`src/rtl/alu_ctrl_seq.sv`:
```
// ALU control decoder with a single-cycle issue path and a counted MULT/DIV occupancy window.
// Define ALU_CTRL_SEQ_DIV_EN to decode funct 011010 as a multi-cycle DIV; otherwise it is illegal.
module alu_ctrl_seq #(
  parameter int CTRL_W   = 4,
  parameter int MULT_LAT = 4,
  parameter int DIV_LAT  = 8
) (
  input  logic              clk,
  input  logic              rst_n,
  input  logic              in_valid,
  output logic              in_ready,
  input  logic [1:0]        alu_op,
  input  logic [5:0]        funct,
  output logic [CTRL_W-1:0] ctrl,
  output logic              out_valid,
  output logic              busy,
  output logic              illegal
);

`ifdef ALU_CTRL_SEQ_DIV_EN
  localparam int LAT_MAX = (MULT_LAT > DIV_LAT) ? MULT_LAT : DIV_LAT;
`else
  localparam int LAT_MAX = MULT_LAT;
`endif
  localparam int CNT_W = (LAT_MAX > 2) ? $clog2(LAT_MAX) : 1;

  if (CTRL_W < 4 || MULT_LAT < 2 || DIV_LAT < 2) begin : g_param_check
    $error("alu_ctrl_seq: CTRL_W must be >= 4 and latencies >= 2");
  end

  typedef enum logic [1:0] {S_IDLE, S_ISSUE, S_BUSY} state_t;

  typedef struct packed {
    logic       multi;
    logic       bad;
    logic [3:0] code;
  } dec_t;

  function automatic dec_t decode(input logic [1:0] op, input logic [5:0] f);
    dec_t d;
    d = '0;
    case (op)
      2'b01: d.code = 4'b0011;
      2'b10: d.code = 4'b0100;
      2'b11: d.code = 4'b0001;
      default: begin
        case (f)
          6'b100000: d.code = 4'b0011;
          6'b100010: d.code = 4'b0100;
          6'b100100: d.code = 4'b0000;
          6'b100101: d.code = 4'b0001;
          6'b101010: d.code = 4'b0101;
          6'b000000: d.code = 4'b1001;
          6'b000010: d.code = 4'b1100;
          6'b011000: begin
            d.code  = 4'b0110;
            d.multi = 1'b1;
          end
`ifdef ALU_CTRL_SEQ_DIV_EN
          6'b011010: begin
            d.code  = 4'b0111;
            d.multi = 1'b1;
          end
`endif
          default: d.bad = 1'b1;
        endcase
      end
    endcase
    return d;
  endfunction

  state_t           state;
  logic [CTRL_W-1:0] ctrl_r;
  logic [CNT_W-1:0] cnt;
  dec_t             dec;
  logic [CNT_W-1:0] lat_load;

  always_comb begin
    dec = decode(alu_op, funct);
`ifdef ALU_CTRL_SEQ_DIV_EN
    lat_load = (funct == 6'b011010) ? CNT_W'(DIV_LAT - 1) : CNT_W'(MULT_LAT - 1);
`else
    lat_load = CNT_W'(MULT_LAT - 1);
`endif
  end

  // Acceptance depends only on state so in_valid never loops back into in_ready.
  assign in_ready = (state != S_BUSY);
  assign ctrl     = ctrl_r;

  always_ff @(posedge clk or negedge rst_n) begin
    if (!rst_n) begin
      state     <= S_IDLE;
      cnt       <= '0;
      ctrl_r    <= '0;
      out_valid <= 1'b0;
      busy      <= 1'b0;
      illegal   <= 1'b0;
    end else begin
      out_valid <= 1'b0;
      illegal   <= 1'b0;
      case (state)
        S_IDLE, S_ISSUE: begin
          if (in_valid) begin
            ctrl_r <= CTRL_W'(dec.code);
            if (dec.multi) begin
              state <= S_BUSY;
              busy  <= 1'b1;
              cnt   <= lat_load;
            end else begin
              state     <= S_ISSUE;
              out_valid <= 1'b1;
              illegal   <= dec.bad;
            end
          end else begin
            state <= S_IDLE;
          end
        end
        S_BUSY: begin
          // cnt counts the busy cycles still to come; result is flagged in the last one.
          if (cnt == '0) begin
            state <= S_IDLE;
            busy  <= 1'b0;
          end else begin
            cnt <= cnt - 1'b1;
            if (cnt == CNT_W'(1)) out_valid <= 1'b1;
          end
        end
        default: begin
          state <= S_IDLE;
          busy  <= 1'b0;
        end
      endcase
    end
  end

endmodule

```
`config.mk`:
```
export PLATFORM = asap7
export DESIGN_NAME = alu_ctrl_seq
export DESIGN_NICKNAME = d
export VERILOG_FILES = /design/src/rtl/alu_ctrl_seq.sv
export SDC_FILE = /design/constraint.sdc
export NUM_CORES = 1
export LEC_CHECK = 0
export BUFFER_PORTS_ARGS = -buffer_cell BUFx2_ASAP7_75t_R
export CAP_MARGIN = 0
export CORE_UTILIZATION = 47
export CORNER = BC
export DETAILED_ROUTE_END_ITERATION = 8
export PLACE_DENSITY = 0.81
export SLEW_MARGIN = 10
export SYNTH_ARGS = -nofsm -noshare
export SYNTH_HDL_FRONTEND = slang
export SYNTH_SLANG_ARGS = --single-unit
```
`constraint.sdc`:
```
# times in ps, capacitances in fF
create_clock -name clk -period 195 [get_ports clk]
set_clock_uncertainty 15 [all_clocks]
set_input_delay 9.75 -clock clk [delete_from_list [all_inputs] [get_ports clk]]
set_output_delay 9.75 -clock clk [all_outputs]
set_load 0.5 [all_outputs]
```
==> results of run 1 <==
area by class of cell:
class	instances	area, sq um
clock buffer	4	0.292
fill	127	5.90
inverter	17	0.744
multi-input combinational	48	4.64
sequential	11	4.17
tap	32	0.933
tie	11	0.481
timing repair buffer	30	2.20
flip-flops by register name, indices dropped and copies added (netlist names):
name,cells
illegal,1
busy,1
state,2
cnt,2
out_valid,1
ctrl,4
power by group through the flow:
stage | Clock [mW] | Combinational [mW] | Sequential [mW]
detailed placement | 0 | 0.0386 | 0.0714
CTS | 0.0553 | 0.0437 | 0.0699
global route | 0.0591 | 0.0465 | 0.0701
global placement | 0 | 0.0379 | 0.0713
finish | 0.0550 | 0.0440 | 0.0699
floorplan | 0 | 0.0232 | 0.0711
cell usage after synthesis:
library cell,count,area share [%]
OAI21x1,1,1.2
AND3x1,5,4.5
AO32x1,2,2.4
INVx1,17,7.7
OR2x2,5,4.5
OA211x2,4,4.8
TIEHIx1,1,0.45
AOI21x1,1,1.2
OR3x1,3,2.7
AO21x1,8,7.2
AND4x2,1,1.2
NOR2x1,4,3.6
NAND2x1,4,3.6
DFFASRHQNx1,11,43
OR5x1,2,2.4
AND2x2,5,4.5
AO22x1,1,1.4
AOI22x1,1,1.5
BUFx3,1,0.90
OA21x2,1,1.1
worst max-delay path, stage by stage (launching register included):
cell	delay, ps
DFFASRHQNx1	51
NAND2x1	11
OR3x1	24
OR2x2	20
OA211x2	28
AOI21x1	10
how the worst max path moves through the flow:
stage,startpoint,end,depth (start not counted)
after floorplan,state[1],cnt[0],5
after global placement,funct[0],cnt[0],6
final,state[1],cnt[0],5
after CTS,state[1],cnt[0],5
after detailed placement,funct[2],cnt[0],6
after global routing,state[1],cnt[0],5
repair_timing:
action                     in CTS  in global routing
hold buffers                   11                  0
hold endpoints to repair       18                  0
setup endpoints to repair       0                  0
cell families (layout without fill, tap and decap cells):
group                  count (synthesis)  after routing  share of synthesized area (%)
AO/OA/AOI/OAI                         19             19                           20.8
flip-flops                            11             11                           43.1
buffers and inverters                 18             51                           8.58
other                                  1             11                          0.452
AND/OR/NAND/NOR                       29             29                           27.1
through the flow:
step / hold WS [ps] / worst slack [ps] / instance area (sq um) / cells
CTS: 4.00 / 26.6 / 13.5 / 153
detailed placement: -0.453 / 26.8 / 12.4 / 138
floorplan: -22.2 / 22.2 / 10.1 / 88
global placement: -0.415 / 28.1 / 12.4 / 138
global route: 4.54 / 20.3 / 13.5 / 153
finish: 5.79 / 24.8 / 13.5 / 153
routing by layer:
layer  wire [um]  vias up
M5            11        0
M4            18       12
M2            67      415
M6             0        0
M3           100       50
M7             0        -
M1             -      334
==> summary.txt, run 1 <==
Lkg Pwr: 6.93 nW
Seq/Total Area, Yosys: 43.1%
Via count: 811
Die width: 6.54 um
Final Cycle Share: 87.3%
Detailed Route Iter0 Violations: 9
Syn Std Cell Area: 9.68 sq um
Worst r2r src: state[1]
Clock Tree Root: BUFx2
Relative slew slack: 89.2%
Max_cap viols: 0
Syn Area/Cell: 0.124 sq um
Worst hold path startpoint: in_valid
Tot Pwr: 0.169 mW
GR Layer Usage M3: 14.6%
I/O pin cnt: 19
Switch Pwr: 0.0525 mW
Clock sink count: 11
Hold path depth: 4
P_int: 0.116 mW
Sw Share: 31.1%
Final setup fails: 0
PortBufs: 18
Gr usage total: 6.66%
Capture point of the worst reg-to-reg path: cnt[0]
H-Tree Depth: 1
Final Hold Vio Count: 0
Layout area overhead: 39.0%
Comb pwr share: 26.1%
FF-to-FF setup slack: 25 ps
Grt total ovfl: 0
Synth warn: 1
Crit-path max FO: 4
#FFs+latches synth: 11
Proportion of layout cells with a drive suffix above 1: 41.3%
Fmax: 5880 MHz
Die height: 6.54 um
Initial Util: 50.0%
DIE AREA: 42.7 sq um
Post-CTS Setup Inserts: 0
Least-Margin Pin Slew: 34.7 ps
Pin count of the biggest net entering global routing: 12
M4 usage: 2.30%
Class of the worst hold path: primary input to flop
Clk slew on worst S/H paths: 15 ps
Commonest non-fill, non-tap cell in the layout: BUFx2
Routed wire per std cell: 1.29 um
Slew Viols, Final: 0
Placer Congestion: 0.483
Diodes inserted: 0
WHS Endpoint: state[0]
Most frequent cells in the layout: BUFx2, INVx1, DFFASRHQNx1, TIEHIx1, AO21x1
Grt M2 use: 11.6%
TritonRoute pass-1 iters: 2
Fin util: 69.5%
WL final: 197 um
Status: finished, final reports clean
Post-CTS sizing: 0
Min Tclk post-route: 170 ps
Startpoint types: flop
First-pass GRT wire length: 346 um
RSZ-0062 raised after global routing: no
Fin Setup TNS: 0 ps
Yosys cell types: 20
Sequential Power Share: 41.4%
Nets@finish: 133
Post-Syn Instances: 78
FP Rows: 16
Crit. End Element: flop
CORE AREA: 19.4 sq um
Reg2Reg Depth: 5
Worst skew pair latency: 29 ps
WP data arrival: 173 ps
PwrDens: 12600 nW/um^2
Top Usage Layer GRT: M3
Hpwl dp: 155 um
Vias per inst: 5.30
Drt drc: 0
CP Class: flop to flop
Max IR drop VDD: 4.61 mV
Vias in the first global route: 872
TritonCTS clock tree: done
Max clock buf depth: 2
CTS buffer count: 3
Data required, critical path: 198 ps
Clock network power share: 32.6%
Routed Antenna Nets: 0
(Power assumes the default switching activity.)
==> run 2, diff against run 1 <==
Settings changed: ABC_AREA from default to 1, PLACE_DENSITY 0.81 to 0.79.
==> run 2 against run 1 <==
First-iteration DRC count grew 22%. Hold slack lost 2.6 ps. Clock power decreased by 2%. Largest power group unchanged.
==> summary.txt, run 2 <==
Post-Syn Instances: 91 (+17%)
Initial Util: 48.2% (-1.8 points)
TritonRoute pass-1 iters: 2 (unchanged)
Grt total ovfl: 0 (unchanged)
Yosys cell types: 23 (+15%)
Final Cycle Share: 80.1% (-7.2 points)
FP Rows: 18 (+2)
Placer Congestion: 0.486 (+0.52%)
Clk slew on worst S/H paths: 15 ps (about the same)
# hold bufs at CTS: 12 (+1)
Fin Setup TNS: 0 ps (unchanged)
Vias in the first global route: 873 (+0.11%)
Clock sink count: 11 (unchanged)
Reg2Reg Depth: 4 (-1)
Seq/Total Area, Yosys: 36.2% (-6.9 points)
I/O pin cnt: 19 (unchanged)
Die height: 6.95 um (+6.3%)
Final setup fails: 0 (unchanged)
Data required, critical path: 170 ps (-27 ps)
Routed Antenna Nets: 0 (unchanged)
Lkg Pwr: 7.26 nW (+4.8%)
Max IR drop VDD: 6.19 mV (+34%)
Startpoint types: flop
Hold path depth: 5 (+1)
Most frequent cells in the layout: BUFx2, INVx1, NOR2x1, NAND2x1
WL final: 193 um (-2.0%)
Die width: 6.95 um (+6.3%)
CORE AREA: 23.9 sq um (+23%)
CTS buffer count: 3 (unchanged)
Syn Std Cell Area: 11.5 sq um (+19%)
Vias per inst: 4.85 (-8.5%)
Max clock buf depth: 2 (unchanged)
Crit. End Element: output pin
Async set-reset flop share out of synthesis: 100% (unchanged)
Diodes inserted: 0 (unchanged)
Setup WS pre-CTS: 49.3 ps (+22.6 ps)
M3 Wirelength: 96 um (-4.0%)
RSZ-0062 raised after global routing: no
Syn Area/Cell: 0.127 sq um (+2.0%)
Most frequent cells after synthesis: INVx1, NOR2x1, NAND2x1, DFFASRHQNx1, OAI21x1
Wire length on M2: 77 um (+15%)
Fmax: 6400 MHz (+9.0%)
CP Class: flop to output pin
Clock Tree Root: BUFx2
Relative slew slack: 87.4% (-1.7 points)
Flip-flop count of the largest register after layout: 4 (unchanged)
Seq. cell area: 4.17 sq um (unchanged)
Proportion of layout cells with a drive suffix above 1: 37.0% (-4.3 points)
Yosys top cell by area: DFFASRHQNx1
Post-CTS Setup Inserts: 0 (unchanged)
WP data arrival: 131 ps (-41 ps)
Detailed Route Iter0 Violations: 11 (+2)
Capture point of the worst reg-to-reg path: state[0]
Via count: 829 (+2.2%)
First-pass GRT wire length: 352 um (+1.7%)
#FFs+latches synth: 11 (unchanged)
Multi-input logic area: 6.30 sq um (+36%)
Routed wire per std cell: 1.13 um (-12%)
Synth warn: 1 (unchanged)
Status: finished, final reports clean
Least-Margin Pin Slew: 40.2 ps (+5.50 ps)
Ys flop type: DFFASRHQNx1
Class of the worst hold path: primary input to flop
Post-CTS sizing: 0 (unchanged)
Synth area leaders: DFFASRHQNx1, NOR2x1, NAND2x1
Layout area overhead: 34.4%
Setup WS post-layout: 38.9 ps (+14.0 ps)
Nets@finish: 147 (+11%)
PwrDens: 11200 nW/um^2 (-11%)
Final Hold Vio Count: 0 (unchanged)
Drt drc: 0 (unchanged)
WHS Endpoint: ctrl[0]
M4 WL: 11 um (-39%)
Max_cap viols: 0 (unchanged)
Fill cells: 136 (+7.1%)
PortBufs: 18 (unchanged)
Top-count cell post-synth: INVx1
Crit-path max FO: 4 (unchanged)
H-Tree Depth: 1 (unchanged)
Synth top area share: 36.2% (-6.9 points)
Pin count of the biggest net entering global routing: 12 (unchanged)
Min Tclk post-route: 156 ps (-14.0 ps)
Slew Viols, Final: 0 (unchanged)
Worst hold path startpoint: funct[4]
Worst r2r src: state[1]
TritonCTS clock tree: done
Gr usage total: 5.55% (-1.1 points)
FF-to-FF setup slack: 46 ps (+21 ps)
DIE AREA: 48.3 sq um (+13%)
Worst skew pair latency: 29 ps (about the same)
Commonest non-fill, non-tap cell in the layout: BUFx2
Hpwl dp: 167 um (+7.7%)
run 2: cell count changes after synthesis, moves of 3 or more:
cell,previous run,this run
AND2x2,5,2
AO21x1,8,3
NAND2x1,4,13
NAND2x2,0,3
NOR2x1,4,14
OA211x2,4,0
OAI21x1,1,5
OR2x2,5,0
OR3x1,3,0
run 2: worst max-delay path by stage:
stage / from / endpoint / slack [ps] / cells past startpoint
global route: state[1] / in_ready / 35 / 3
CTS: state[1] / in_ready / 39 / 3
global placement: state[1] / busy / 52 / 4
floorplan: state[1] / busy / 55 / 4
detailed placement: state[1] / busy / 49 / 4
finish: state[1] / in_ready / 39 / 3
run 2: area by class of cell:
type | instances | area share (%)
clock buffer | 4 | 1.88
sequential | 11 | 26.9
inverter | 20 | 6.50
multi-input combinational | 59 | 40.7
timing repair buffer | 30 | 14.1
tie | 11 | 3.11
tap | 36 | 6.78
run 2: cells by family after synthesis:
| family | after synthesis | share of synthesized area, % |
|---|---|---|
| other cells | 1 | 0.380 |
| flops | 11 | 36.2 |
| buf+inv | 20 | 8.73 |
| simple gates | 42 | 38.1 |
| compound gates | 17 | 16.6 |
run 2: per-layer routing:
layer	vias up	share of wire (%)	global-route usage, %
M4	10	5.7	2.13
M7	-	0	0
M6	0	0	0
M1	356	-	-
M2	435	40	11.5
M3	28	50	11.7
M5	0	4.1	1.74
run 2: where the power goes:
group | internal, mW | leakage (nW) | switching, mW
sequential | 0.0637 | 1.19 | 0.00411
combinational | 0.0218 | 5.90 | 0.0300
clock | 0.0272 | 0.174 | 0.0269
run 2: per-stage QoR:
step                instance area (sq um)  cells  hold slack, ps  util, %  total power, mW
finish                               15.5    171            3.17     64.8            0.174
global route                         15.5    171            4.45     64.8            0.180
CTS                                  15.5    171            3.07     64.8            0.175
detailed placement                   14.3    155          -0.472     60.0            0.117
global placement                     14.3    155          -0.414     60.0            0.116
floorplan                            12.0    101           -22.2        -            0.100
run 2: critical path, stage by stage, from the launching register on:
cell,delay (ps)
DFFASRHQNx1,49
INVx1,17
NAND2x1,19
BUFx2,17
